This run uses the IHP SG13G2 PDK with a modified .lib file. The gates' delay, capacitance and power values were changed, so the results differ from those of the original IHP SG13G2. The other PDK files (.lef, .gds, wire RC) are unchanged.

`src/rtl/pwm_capture.sv`:
```
// PWM input capture: measures high time and period (rise to rise) of pwm_in_i in clk cycles.
// Optional glitch filter enabled by defining PWM_CAP_GLITCH_FILT_EN.
module pwm_capture #(
  parameter int CNT_W = 16
) (
  input  logic             clk_i,
  input  logic             rst_ni,
  input  logic             enable_i,
  input  logic             pwm_in_i,
  output logic [CNT_W-1:0] high_cnt_o,
  output logic [CNT_W-1:0] period_cnt_o,
  output logic             meas_valid_o,
  output logic             timeout_o,
  output logic             stuck_level_o
);

  localparam logic [CNT_W-1:0] CNT_MAX  = {CNT_W{1'b1}};
  localparam logic [CNT_W-1:0] CNT_ONE  = {{(CNT_W-1){1'b0}}, 1'b1};
  localparam logic [CNT_W-1:0] CNT_ZERO = {CNT_W{1'b0}};

  typedef enum logic [1:0] {
    ST_IDLE = 2'd0,
    ST_HIGH = 2'd1,
    ST_LOW  = 2'd2
  } state_e;

  logic sync1_q, sync2_q, prev_q;
  logic level_s, rise_s, fall_s;

  state_e           state_q;
  logic [CNT_W-1:0] cnt_q, cnt_inc_d, hold_q;
  logic [CNT_W-1:0] high_cnt_q, period_cnt_q;
  logic             meas_valid_q, timeout_q, stuck_level_q;

  // Two-flop synchroniser for the asynchronous PWM input.
  always_ff @(posedge clk_i or negedge rst_ni) begin
    if (!rst_ni) begin
      sync1_q <= 1'b0;
      sync2_q <= 1'b0;
    end else begin
      sync1_q <= pwm_in_i;
      sync2_q <= sync1_q;
    end
  end

`ifdef PWM_CAP_GLITCH_FILT_EN
  logic hist1_q, hist2_q, filt_q;

  // Level follows the input only once three consecutive samples agree.
  always_comb begin
    level_s = filt_q;
    if ((sync2_q == hist1_q) && (hist1_q == hist2_q)) begin
      level_s = sync2_q;
    end else begin
      level_s = filt_q;
    end
  end

  // Sample history and filtered-level storage.
  always_ff @(posedge clk_i or negedge rst_ni) begin
    if (!rst_ni) begin
      hist1_q <= 1'b0;
      hist2_q <= 1'b0;
      filt_q  <= 1'b0;
    end else begin
      hist1_q <= sync2_q;
      hist2_q <= hist1_q;
      filt_q  <= level_s;
    end
  end
`else
  assign level_s = sync2_q;
`endif

  // Previous-level register for the edge detector.
  always_ff @(posedge clk_i or negedge rst_ni) begin
    if (!rst_ni) begin
      prev_q <= 1'b0;
    end else begin
      prev_q <= level_s;
    end
  end

  assign rise_s = level_s & ~prev_q;
  assign fall_s = ~level_s & prev_q;

  // Saturating increment: the counter never wraps.
  always_comb begin
    if (cnt_q == CNT_MAX) begin
      cnt_inc_d = CNT_MAX;
    end else begin
      cnt_inc_d = cnt_q + CNT_ONE;
    end
  end

  // Measurement FSM; an expected edge takes priority over the timeout limit.
  always_ff @(posedge clk_i or negedge rst_ni) begin
    if (!rst_ni) begin
      state_q       <= ST_IDLE;
      cnt_q         <= CNT_ZERO;
      hold_q        <= CNT_ZERO;
      high_cnt_q    <= CNT_ZERO;
      period_cnt_q  <= CNT_ZERO;
      meas_valid_q  <= 1'b0;
      timeout_q     <= 1'b0;
      stuck_level_q <= 1'b0;
    end else begin
      meas_valid_q <= 1'b0;
      if (!enable_i) begin
        state_q <= ST_IDLE;
        cnt_q   <= CNT_ZERO;
      end else begin
        case (state_q)
          ST_IDLE: begin
            if (rise_s) begin
              state_q <= ST_HIGH;
              cnt_q   <= CNT_ONE;
            end
          end
          ST_HIGH: begin
            if (fall_s) begin
              state_q <= ST_LOW;
              hold_q  <= cnt_q;
              cnt_q   <= cnt_inc_d;
            end else if (cnt_q == CNT_MAX) begin
              state_q       <= ST_IDLE;
              cnt_q         <= CNT_ZERO;
              timeout_q     <= 1'b1;
              stuck_level_q <= level_s;
            end else begin
              cnt_q <= cnt_inc_d;
            end
          end
          ST_LOW: begin
            if (rise_s) begin
              state_q      <= ST_HIGH;
              high_cnt_q   <= hold_q;
              period_cnt_q <= cnt_q;
              meas_valid_q <= 1'b1;
              timeout_q    <= 1'b0;
              cnt_q        <= CNT_ONE;
            end else if (cnt_q == CNT_MAX) begin
              state_q       <= ST_IDLE;
              cnt_q         <= CNT_ZERO;
              timeout_q     <= 1'b1;
              stuck_level_q <= level_s;
            end else begin
              cnt_q <= cnt_inc_d;
            end
          end
          default: begin
            state_q <= ST_IDLE;
            cnt_q   <= CNT_ZERO;
          end
        endcase
      end
    end
  end

  assign high_cnt_o    = high_cnt_q;
  assign period_cnt_o  = period_cnt_q;
  assign meas_valid_o  = meas_valid_q;
  assign timeout_o     = timeout_q;
  assign stuck_level_o = stuck_level_q;

endmodule
```
`config.mk`:
```
export PLATFORM = ihp-sg13g2
export DESIGN_NAME = pwm_capture
export DESIGN_NICKNAME = d
export VERILOG_FILES = /design/src/rtl/pwm_capture.sv
export SDC_FILE = /design/constraint.sdc
export NUM_CORES = 1
export LEC_CHECK = 0
export BUFFER_PORTS_ARGS = -buffer_cell sg13g2_buf_2
export CAP_MARGIN = 5
export CELL_PAD_IN_SITES_DETAIL_PLACEMENT = 0
export CELL_PAD_IN_SITES_GLOBAL_PLACEMENT = 2
export CORE_AREA = 18 18 145 148
export DETAILED_ROUTE_END_ITERATION = 7
export DIE_AREA = 0 0 163 166
export LIB_FILES = /design/modified/sg13g2_stdcell_typ_1p20V_25C.lib
export PLACE_DENSITY = 0.79
export SYNTH_ARGS = -nofsm -noshare
export SYNTH_HDL_FRONTEND = slang
export SYNTH_SLANG_ARGS = --single-unit
```
`constraint.sdc`:
```
create_clock -name clk_i -period 1.5 [get_ports clk_i]
set_input_delay 0 -clock clk_i [delete_from_list [all_inputs] [get_ports clk_i]]
set_output_delay 0 -clock clk_i [all_outputs]
set_load 0.005 [all_outputs]
```
`ihp-sg13g2_excerpts/config.mk`:
```
# Excerpt of ihp-sg13g2/config.mk
# The design's config.mk overrides what is set with ?=.
export DONT_USE_CELLS += \
sg13g2_lgcp_1 \
sg13g2_sighold \
sg13g2_slgcp_1 \
sg13g2_dfrbp_2
export IO_PLACER_V ?= Metal2
export IO_PLACER_H ?= Metal3
export MIN_ROUTING_LAYER    ?= Metal2
export MAX_ROUTING_LAYER    ?= Metal5
```
`ihp-sg13g2_excerpts/tech.lef`:
```
# Excerpt of ihp-sg13g2/lef/sg13g2_tech.lef
LAYER Metal2
  TYPE ROUTING ;
  DIRECTION VERTICAL ;
  PITCH 0.48 ;
  WIDTH 0.20 ;
END Metal2
LAYER Metal3
  TYPE ROUTING ;
  DIRECTION HORIZONTAL ;
  PITCH 0.42 ;
  WIDTH 0.20 ;
END Metal3
LAYER Metal4
  TYPE ROUTING ;
  DIRECTION VERTICAL ;
  PITCH 0.48 ;
  WIDTH 0.20 ;
END Metal4
LAYER Metal5
  TYPE ROUTING ;
  DIRECTION HORIZONTAL ;
  PITCH 0.42 ;
  WIDTH 0.20 ;
END Metal5
# Excerpt of ihp-sg13g2/lef/sg13g2_stdcell.lef
SITE CoreSite
  CLASS CORE ;
  SIZE 0.48 BY 3.78 ;
END CoreSite
```
`ihp-sg13g2_excerpts/setRC.tcl`:
```
# Excerpt of ihp-sg13g2/setRC.tcl
# Resistance in kohm and capacitance in pF, per um of wire. Final timing uses extracted values instead.
set_layer_rc -layer Metal2 -resistance 2.53519E-03 -capacitance 1.69121E-04
set_layer_rc -layer Metal3 -resistance 1.54329E-03 -capacitance 1.82832E-04
set_layer_rc -layer Metal4 -resistance 6.31424E-04 -capacitance 1.66454E-04
set_layer_rc -layer Metal5 -resistance 6.84051E-04 -capacitance 8.57431E-05
set_wire_rc -signal -resistance 2.07259E-03 -capacitance 1.73072E-04
set_wire_rc -clock -resistance 2.48603E-03 -capacitance 1.44812E-04
```
`ihp-sg13g2_excerpts/modified/cells.lib`:
```
/* modified .lib: these are not the original PDK's values */
/* An excerpt, not the whole library; the values are the modified ones that the flow read. It holds,
   for a selection of cell families, the type with the most total area after synthesis. Some cells
   of the worst setup path after synthesis are included. Delay tables are given for some arcs of
   that path, cut to the rows and columns near its slews and loads. Where several tables fit an
   arc's edges, the slowest sets its delay; tables that set no delay on this path are left out. The
   other tables are samples, cut to their first index points. Other cells, attributes and tables are
   omitted. */
/* /design/modified/sg13g2_stdcell_typ_1p20V_25C.lib (modified) */
library (sg13g2_stdcell_typ_1p20V_25C) {
  delay_model : table_lookup;
  capacitive_load_unit (1,pf);
  leakage_power_unit : "1pW";
  time_unit : "1ns";
  voltage_unit : "1V";
  nom_voltage : 1.2;
  power_lut_template (POWER_7x7ds1) {
    variable_1 : input_transition_time;
    variable_2 : total_output_net_capacitance;
  }
  lu_table_template (TIMING_DELAY_7x7ds1) {
    variable_1 : input_net_transition;
    variable_2 : total_output_net_capacitance;
  }
  power_lut_template (passive_POWER_7x1ds1) {
    variable_1 : input_transition_time;
  }
  cell (sg13g2_a21o_1) {
    area : 12.7008;
    cell_leakage_power : 142.466;
    pin (X) {
      direction : "output";
      function : "((A1*A2)+B1)";
      timing () {
        related_pin : "B1";
        timing_sense : positive_unate;
        timing_type : combinational;
        when : "(A1 * !A2)";
        cell_rise (TIMING_DELAY_7x7ds1) {
          index_1 ("0.0966, 0.174");
          index_2 ("0.001, 0.0234, 0.039");
          values ( \
            "0.106077, 0.188852, 0.241809", \
            "0.132004, 0.217626, 0.270605" \
          );
        }
      }
    }
    pin (A1) {
      direction : "input";
      capacitance : 0.00290781;
      rise_capacitance : 0.00289968;
      fall_capacitance : 0.00291595;
    }
    pin (A2) {
      direction : "input";
      capacitance : 0.00300385;
      rise_capacitance : 0.00305099;
      fall_capacitance : 0.00295671;
    }
    pin (B1) {
      direction : "input";
      capacitance : 0.00281584;
      rise_capacitance : 0.00288468;
      fall_capacitance : 0.00274702;
    }
  }
  cell (sg13g2_and3_1) {
    area : 12.7008;
    cell_leakage_power : 111.463;
    pin (X) {
      direction : "output";
      function : "(A*B*C)";
      timing () {
        related_pin : "A";
        timing_sense : positive_unate;
        timing_type : combinational;
        cell_rise (TIMING_DELAY_7x7ds1) {
          index_1 ("0.0186, 0.0966");
          index_2 ("0.001, 0.0234, 0.039");
          values ( \
            "0.155528, 0.286329, 0.362385", \
            "0.210541, 0.342225, 0.418779" \
          );
        }
      }
    }
    pin (A) {
      direction : "input";
      capacitance : 0.00243429;
      rise_capacitance : 0.00242746;
      fall_capacitance : 0.00244112;
    }
    pin (B) {
      direction : "input";
      capacitance : 0.00241383;
      rise_capacitance : 0.00245427;
      fall_capacitance : 0.0023734;
    }
    pin (C) {
      direction : "input";
      capacitance : 0.00242158;
      rise_capacitance : 0.00247355;
      fall_capacitance : 0.00236962;
    }
  }
  cell (sg13g2_buf_1) {
    area : 7.2576;
    cell_leakage_power : 72.8092;
    pin (X) {
      direction : "output";
      function : "A";
    }
    pin (A) {
      direction : "input";
      capacitance : 0.00264817;
      rise_capacitance : 0.00268249;
      fall_capacitance : 0.00261384;
    }
  }
  cell (sg13g2_buf_4) {
    area : 14.5152;
    pin (X) {
      direction : "output";
      function : "A";
      timing () {
        related_pin : "A";
        timing_sense : positive_unate;
        timing_type : combinational;
        cell_fall (TIMING_DELAY_7x7ds1) {
          index_1 ("0.0966, 0.174");
          index_2 ("0.001, 0.0936");
          values ( \
            "0.127802, 0.21127", \
            "0.159392, 0.245531" \
          );
        }
      }
    }
    pin (A) {
      direction : "input";
      capacitance : 0.00433152;
      rise_capacitance : 0.00451526;
      fall_capacitance : 0.00414778;
    }
  }
  cell (sg13g2_dfrbpq_1) {
    area : 48.9888;
    cell_leakage_power : 352.256;
    pin (Q) {
      direction : "output";
      function : "IQ";
      timing () {
        related_pin : "CLK";
        timing_sense : non_unate;
        timing_type : rising_edge;
        cell_fall (TIMING_DELAY_7x7ds1) {
          index_1 ("0.0186, 0.0966");
          index_2 ("0.0234, 0.039");
          values ( \
            "0.2133, 0.248606", \
            "0.25179, 0.287235" \
          );
        }
      }
    }
    pin (CLK) {
      direction : "input";
      capacitance : 0.00240962;
      rise_capacitance : 0.00258333;
      fall_capacitance : 0.00220696;
      internal_power () {
        rise_power (passive_POWER_7x1ds1) {
          index_1 ("0.0186, 0.0966, 0.174");
          values ( \
            "0.0141399, 0.0136454, 0.0136792" \
          );
        }
      }
    }
    pin (D) {
      direction : "input";
      capacitance : 0.00123507;
      rise_capacitance : 0.00122629;
      fall_capacitance : 0.00124386;
    }
    pin (RESET_B) {
      direction : "input";
      capacitance : 0.00442539;
      rise_capacitance : 0.00443403;
      fall_capacitance : 0.00441819;
    }
    ff (IQ,IQN) {
      clear : "RESET_B'";
      clocked_on : "CLK";
      next_state : "D";
    }
  }
  cell (sg13g2_inv_1) {
    area : 5.4432;
    cell_leakage_power : 39.692;
    pin (Y) {
      direction : "output";
      function : "!(A)";
      timing () {
        related_pin : "A";
        timing_sense : negative_unate;
        timing_type : combinational;
        cell_rise (TIMING_DELAY_7x7ds1) {
          index_1 ("0.0186, 0.0966");
          index_2 ("0.001, 0.0234, 0.039");
          values ( \
            "0.0331092, 0.136684, 0.206301", \
            "0.0641318, 0.20508, 0.277471" \
          );
        }
      }
    }
    pin (A) {
      direction : "input";
      capacitance : 0.00232263;
      rise_capacitance : 0.00236455;
      fall_capacitance : 0.00228073;
    }
  }
  cell (sg13g2_mux2_1) {
    area : 18.144;
    cell_leakage_power : 298.07;
    pin (X) {
      direction : "output";
      function : "(!S*A0)+(S*A1)";
      timing () {
        related_pin : "A0";
        timing_sense : positive_unate;
        timing_type : combinational;
        cell_rise (TIMING_DELAY_7x7ds1) {
          index_1 ("0.0186, 0.0966");
          index_2 ("0.001, 0.0234");
          values ( \
            "0.0956479, 0.181146", \
            "0.138643, 0.224544" \
          );
        }
      }
      internal_power () {
        related_pin : "S";
        rise_power (POWER_7x7ds1) {
          index_1 ("0.0186, 0.0966");
          index_2 ("0.001, 0.0234, 0.039");
          values ( \
            "0.0160659, 0.0167395, 0.0167882", \
            "0.0159042, 0.0165437, 0.0166471" \
          );
        }
      }
    }
    pin (A0) {
      direction : "input";
      capacitance : 0.00291958;
      rise_capacitance : 0.00296416;
      fall_capacitance : 0.00287498;
    }
    pin (A1) {
      direction : "input";
      capacitance : 0.00302884;
      rise_capacitance : 0.00307325;
      fall_capacitance : 0.00298444;
    }
    pin (S) {
      direction : "input";
      capacitance : 0.00530283;
      rise_capacitance : 0.00535142;
      fall_capacitance : 0.00525423;
    }
  }
  cell (sg13g2_nand2b_2) {
    area : 14.5152;
    pin (Y) {
      direction : "output";
      function : "!(!A_N*B)";
      timing () {
        related_pin : "A_N";
        timing_sense : positive_unate;
        timing_type : combinational;
        cell_fall (TIMING_DELAY_7x7ds1) {
          index_1 ("0.0966, 0.174");
          index_2 ("0.001, 0.0468, 0.078");
          values ( \
            "0.124835, 0.231164, 0.299327", \
            "0.15151, 0.259147, 0.327335" \
          );
        }
      }
    }
    pin (A_N) {
      direction : "input";
      capacitance : 0.00175974;
      rise_capacitance : 0.00178567;
      fall_capacitance : 0.00173382;
    }
    pin (B) {
      direction : "input";
      capacitance : 0.00449253;
      rise_capacitance : 0.0045667;
      fall_capacitance : 0.00441835;
    }
  }
  cell (sg13g2_nand3_1) {
    area : 9.072;
    cell_leakage_power : 101.134;
    pin (Y) {
      direction : "output";
      function : "!(A*B*C)";
    }
    pin (A) {
      direction : "input";
      capacitance : 0.00230382;
      rise_capacitance : 0.00233259;
      fall_capacitance : 0.00227504;
    }
    pin (B) {
      direction : "input";
      capacitance : 0.00240759;
      rise_capacitance : 0.00249193;
      fall_capacitance : 0.00232326;
    }
    pin (C) {
      direction : "input";
      capacitance : 0.00238334;
      rise_capacitance : 0.0024802;
      fall_capacitance : 0.00228647;
    }
  }
  cell (sg13g2_nor3_1) {
    area : 9.072;
    cell_leakage_power : 109.347;
    pin (Y) {
      direction : "output";
      function : "!(A+B+C)";
    }
    pin (A) {
      direction : "input";
      capacitance : 0.00325186;
      rise_capacitance : 0.00320774;
      fall_capacitance : 0.00329597;
    }
    pin (B) {
      direction : "input";
      capacitance : 0.00326404;
      rise_capacitance : 0.00325366;
      fall_capacitance : 0.00327443;
    }
    pin (C) {
      direction : "input";
      capacitance : 0.00313066;
      rise_capacitance : 0.00321427;
      fall_capacitance : 0.00304705;
    }
  }
  cell (sg13g2_nor3_2) {
    area : 16.3296;
    pin (Y) {
      direction : "output";
      function : "!(A+B+C)";
      timing () {
        related_pin : "B";
        timing_sense : negative_unate;
        timing_type : combinational;
        cell_rise (TIMING_DELAY_7x7ds1) {
          index_1 ("0.0186, 0.0966");
          index_2 ("0.001, 0.0468, 0.078");
          values ( \
            "0.0873416, 0.363683, 0.548971", \
            "0.120479, 0.402959, 0.588978" \
          );
        }
      }
    }
    pin (A) {
      direction : "input";
      capacitance : 0.00622047;
      rise_capacitance : 0.00614942;
      fall_capacitance : 0.00629151;
    }
    pin (B) {
      direction : "input";
      capacitance : 0.00621194;
      rise_capacitance : 0.00621016;
      fall_capacitance : 0.00621372;
    }
    pin (C) {
      direction : "input";
      capacitance : 0.0060176;
      rise_capacitance : 0.0062026;
      fall_capacitance : 0.00583258;
    }
  }
  cell (sg13g2_o21ai_1) {
    area : 9.072;
    cell_leakage_power : 148.169;
    pin (Y) {
      direction : "output";
      function : "!((A1+A2)*B1)";
      timing () {
        related_pin : "B1";
        timing_sense : negative_unate;
        timing_type : combinational;
        when : "(!A1 * A2)";
        cell_rise (TIMING_DELAY_7x7ds1) {
          index_1 ("0.0186, 0.0966, 0.174");
          index_2 ("0.001, 0.0234");
          values ( \
            "0.0442971, 0.175528", \
            "0.0844865, 0.248863", \
            "0.105646, 0.31003" \
          );
        }
      }
      internal_power () {
        related_pin : "B1";
        rise_power (POWER_7x7ds1) {
          index_1 ("0.0186, 0.0966, 0.174");
          index_2 ("0.001, 0.0234");
          values ( \
            "0.00246838, 0.00321691", \
            "0.00224484, 0.0028729", \
            "0.00246096, 0.00266206" \
          );
        }
      }
    }
    pin (A1) {
      direction : "input";
      capacitance : 0.00367499;
      rise_capacitance : 0.00377596;
      fall_capacitance : 0.00357402;
    }
    pin (A2) {
      direction : "input";
      capacitance : 0.00364125;
      rise_capacitance : 0.00384502;
      fall_capacitance : 0.00343749;
    }
    pin (B1) {
      direction : "input";
      capacitance : 0.0034985;
      rise_capacitance : 0.00359659;
      fall_capacitance : 0.00340041;
    }
  }
  cell (sg13g2_or3_1) {
    area : 12.7008;
    cell_leakage_power : 95.0999;
    pin (X) {
      direction : "output";
      function : "(A+B+C)";
      timing () {
        related_pin : "A";
        timing_sense : positive_unate;
        timing_type : combinational;
        cell_rise (TIMING_DELAY_7x7ds1) {
          index_1 ("0.0186, 0.0966, 0.174");
          index_2 ("0.001, 0.0234");
          values ( \
            "0.103936, 0.212837", \
            "0.169762, 0.279298", \
            "0.214515, 0.325809" \
          );
        }
      }
    }
    pin (A) {
      direction : "input";
      capacitance : 0.00207538;
      rise_capacitance : 0.00208385;
      fall_capacitance : 0.00206693;
    }
    pin (B) {
      direction : "input";
      capacitance : 0.0020221;
      rise_capacitance : 0.0020515;
      fall_capacitance : 0.0019927;
    }
    pin (C) {
      direction : "input";
      capacitance : 0.00192246;
      rise_capacitance : 0.00199951;
      fall_capacitance : 0.00184542;
    }
  }
}
```
(results with the modified .lib)
Cells and area after synthesis, for the excerpt's cell types
{ "synth_cells_by_type": {"columns": ["lib_cell", "n", "area_um2"], "rows": [
  ["dfrbpq_1", 72, 3527.2],
  ["mux2_1", 44, 798.3],
  ["o21ai_1", 25, 226.8],
  ["nand3_1", 16, 145.2],
  ["a21o_1", 8, 101.6],
  ["nor3_1", 10, 90.7],
  ["buf_1", 8, 58.1],
  ["and3_1", 3, 38.1],
  ["inv_1", 7, 38.1],
  ["or3_1", 3, 38.1],
  ["nor3_2", 2, 32.7],
  ["buf_4", 1, 14.5],
  ["nand2b_2", 1, 14.5],
  ["types not in the excerpt (19)", 68, 682.1],
  ["total", 268, 5806.0]
]} }

Cell delays on the worst setup path before layout
Ideal clock, no wire load.
{ "synth_launch": {"path_kind": "register to register", "launch_clock_arrival_ns": 0.0000} }
{ "synth_arcs": {"columns": ["lib_cell", "arc", "edges", "in_slew_ns", "fanout", "load_pF", "cell_delay_ns"], "rows": [
  ["dfrbpq_1", "CLK to Q", "rise to fall", 0.0000, 9, 0.0288, 0.2163],
  ["nand2b_2", "A_N to Y", "fall to fall", 0.0966, 5, 0.0190, 0.1666],
  ["nor3_2", "B to Y", "fall to rise", 0.0772, 9, 0.0400, 0.3514],
  ["nand3_1", "A to Y", "rise to fall", 0.3816, 3, 0.0110, 0.2123],
  ["buf_4", "A to X", "fall to fall", 0.1729, 10, 0.0272, 0.1834],
  ["o21ai_1", "B1 to Y", "fall to rise", 0.0525, 1, 0.0029, 0.0740],
  ["a21o_1", "B1 to X", "rise to rise", 0.1321, 1, 0.0012, 0.1188]
]} }
{ "synth_capture": {"arrival_time_ns": 1.3228, "t_required_ns": 1.3790, "slack_ns": 0.0562} }

(results with the modified .lib)
==> impl_results.md <==
* End of the worst register-to-register path: cnt_q[11]$_DFFE_PN0P_
* Iter 0 DRT Violations at 86
* Worst Path Buf+Inv at 3
* Slew Viols, Final at 0
* Synth area leaders: dfrbpq_1 61%, mux2_1 14%, o21ai_1 3.9%, nand3_1 2.5%, nand2_1 1.9%
* Mapped Cells at 268
* Worst path arrival time at 1.80 ns
* Hold Crit Start: pwm_in_i
* Synthesized Nets at 272
* All-Layer GR Usage at under 10%
* Period utilization at about 97%
* WL/cell at about 26 microns
* TNS Setup at 0 ns
* Initial antenna violation count at 0
* Routed vias/inst at approximately 6.1
* Slowest cell on crit path: dfrbpq_2
* Post-detail-place hpwl at slightly below 8000 microns
* Top post-synthesis cells by count: 72 x dfrbpq_1, 44 x mux2_1, 25 x o21ai_1
* WS Path Type: reg -> reg
* Failing checks: max-fanout violations
* Total Wirelength at 10520 microns
* Most common cell in the netlist: dfrbpq_1
* Inserted Diodes at 0
* CP Data Required Time at 1.84 ns
* Tap cells at 0
* Clk_skew at 0.003074 ns
* Outcome: finished with violations
* Final min period at around 1.5 ns
* Class of the worst hold path: in -> reg
* Final hold slack at 0.1216 ns
* Io pins at 39
* Layout area overhead at 24.00%
* Num CTS Buffers at 17
* Sink Count at 72
* Worst setup EP type: register
* Routability congestion estimate at ~0.46
* Antenna viol nets, final at 0
* Post-route DRC violation count at 0
* MaxCap Viol Count at 0
* Ys flop type: dfrbpq_1
* R2R Path Start: cnt_q[0]$_DFFE_PN0P_
* Worst skew pair latency at approximately 0.47 ns
* Slew @ Worst Pin at approximately 0.30 ns
* Synth Cell Area at 5806 sq um
* Area occupied by registers at ~3500 sq um
* Maximum VDD drop at 9.778 mV
* Core Box Area at roughly 16000 sq um
* CP Launch Type: register
* # fillers at 960
* Area leader, netlist: dfrbpq_1
* Final-report setup violation count at 0
* Syn Area/Cell at between 20 and 25 sq um
* Root Buffer: buf_4
* Share of layout cells above drive strength 1 at between 20 and 25%
* Synth top area share at between 60% and 70%
* Die ar. at 27060 sq um
* Unrepaired setup endpoints after global routing: yes
* FMAX at between 600 and 700 MHz
* Rel. slew slack at between 80 and 90%
* First-pass GRT wire length at roughly 17000 microns
* Critical path fanouts, max at 4
* Max H-tree Level at 4
* Hold path depth at 2
* Chip height at 166 microns
* R2R Setup Slk at 0.05 ns
* Global route total overflow at 0
* Reg clk slew, reported paths at about 0.050 ns
* Initial Utilization at 35.65%
* Netlist cell types at 32
* Site row count at 34
* IO buf count at 38
* Worst hold path endpoint: sync1_q$_DFF_PN0_
* YS warnings at 1
* Max clock buf depth at 2
* Reg2Reg Depth at 8
* Register area share after synthesis at approximately three fifths
* Family with the most delay on the worst path: simple AND/OR/NAND/NOR gates
* Seq cells post-synth at 72
* Static Leak at around 440 nW
* CTS tree: done
* Fin. Hold Viols at 0
* Pwr Density at 709.6 nW/um^2
* DRT Pass-1 Iters at 4
* Vias after detailed routing at ~2400
* Multi-input logic area at about 2200 sq um
* Pin count of the biggest net entering global routing at 17
* Max-fanout violation count at 1
* Max incr delay on CP at between 0.2 and 0.25 ns
* CP Cell Sequence: nand3_1 > buf_2 > buf_1 > nor4_2 > buf_2 > nor3_1 > o21ai_1 > nand3_1
* Die Width at between 150 and 200 microns
* Vias in the first global route at approximately 2600
* Post-layout nets at 397
-- worst reg2reg max path, stage delays in order (launching register included) --
cell	delay, ns
dfrbpq_2	0.21
nand3_1	0.13
buf_2	0.17
buf_1	0.11
nor4_2	0.21
buf_2	0.18
nor3_1	0.06
o21ai_1	0.17
nand3_1	0.10
-- what timing repair did --
item	in CTS	in global routing
hold endpoints to repair	6	0
endpoints found under the setup margin	26	46
resized for setup	3	11
pin swaps	5	17
setup buffers	2	8
hold buffers	3	0
-- metrics by stage --
stage          std cells  setup WS [ns]  utilization (%)  total power [mW]  area, sq um
3_5_place_dp         361       -0.05495            40.29             3.592         6561
3_3_place_gp         361       -0.04119            40.29             3.591         6561
6_report             399        0.04674            44.21             5.109         7200
2_1_floorplan        268        0.05625                -             3.515         5806
4_1_cts              391        0.01787            43.57             5.136         7096
5_1_grt              399       -0.07500            44.21             5.239         7200
-- worst max path at each step --
stage / from / to / slack (ns) / cells past startpoint
floorplan: state_q[1]$_DFFE_PN0P_ / cnt_q[14]$_DFFE_PN0P_ / 0.06 / 6
global placement: state_q[0]$_DFFE_PN0P_ / cnt_q[2]$_DFFE_PN0P_ / -0.04 / 6
detailed placement: cnt_q[2]$_DFFE_PN0P_ / cnt_q[8]$_DFFE_PN0P_ / -0.05 / 6
CTS: level_s$_DFF_PN0_ / period_cnt_o[13]$_DFFE_PN0P_ / 0.02 / 5
global route: cnt_q[0]$_DFFE_PN0P_ / cnt_q[9]$_DFFE_PN0P_ / -0.07 / 7
finish: cnt_q[0]$_DFFE_PN0P_ / cnt_q[11]$_DFFE_PN0P_ / 0.05 / 8
-- power by group --
part / total [mW] / switching (mW) / internal [mW]
sequential: 3.38 / 0.0132 / 3.36
combinational: 0.179 / 0.0935 / 0.0851
clock: 1.55 / 0.508 / 1.04
total: 5.11 / 0.615 / 4.49
-- kinds of logic after synthesis --
logic type,Yosys count,share of synthesized area [%]
simple gates,83,14.09
flops,72,60.75
compound gates,50,8.779
mux,44,13.75
buf+inv,19,2.625
-- flip-flops by register name (all words and copies together) (netlist names) --
signal / flops
cnt_q: 16
high_cnt_o: 16
hold_q: 16
period_cnt_o: 16
state_q: 2
level_s: 1
meas_valid_o: 1
prev_q: 1
stuck_level_o: 1
sync1_q: 1
timeout_o: 1
-- area by class of cell --
type,count,area share [%]
clock buffers,25,6.250
inverters,7,0.5292
multi-input cells,177,30.14
flip-flops and latches,72,49.04
repair buffers,118,14.04
-- layout by cell type (no fill, tap or decap), types with 3 or more instances in the layout --
| cell type | Yosys | final |
|---|---|---|
| dfrbpq_1 | 72 | 70 |
| buf_1 | 8 | 68 |
| buf_2 | 2 | 50 |
| mux2_1 | 44 | 44 |
| o21ai_1 | 25 | 25 |
| nand3_1 | 16 | 16 |
| buf_8 | 1 | 16 |
| nand2_1 | 15 | 15 |
| a21oi_1 | 10 | 10 |
| a21o_1 | 8 | 8 |
| inv_1 | 7 | 7 |
| nor3_2 | 2 | 6 |
| nor2_1 | 6 | 6 |
| nor3_1 | 10 | 6 |
| buf_4 | 1 | 6 |
| nand2b_1 | 5 | 5 |
| nand3b_1 | 5 | 5 |
| nand4_1 | 5 | 5 |
| a221oi_1 | 3 | 3 |
| or3_1 | 3 | 3 |
| a22oi_1 | 3 | 3 |
| dlygate4sd3_1 | 0 | 3 |
-- metal layers --
layer / global-route usage (%) / wire length, microns / vias up
Metal3: 9.071 / 4769 / 27
Metal1: - / - / 1289
Metal4: 0 / 128 / 0
Metal5: 0 / 0 / -
Metal2: 13.03 / 5623 / 1101
Note: power is estimated with default switching activity, not from simulation.
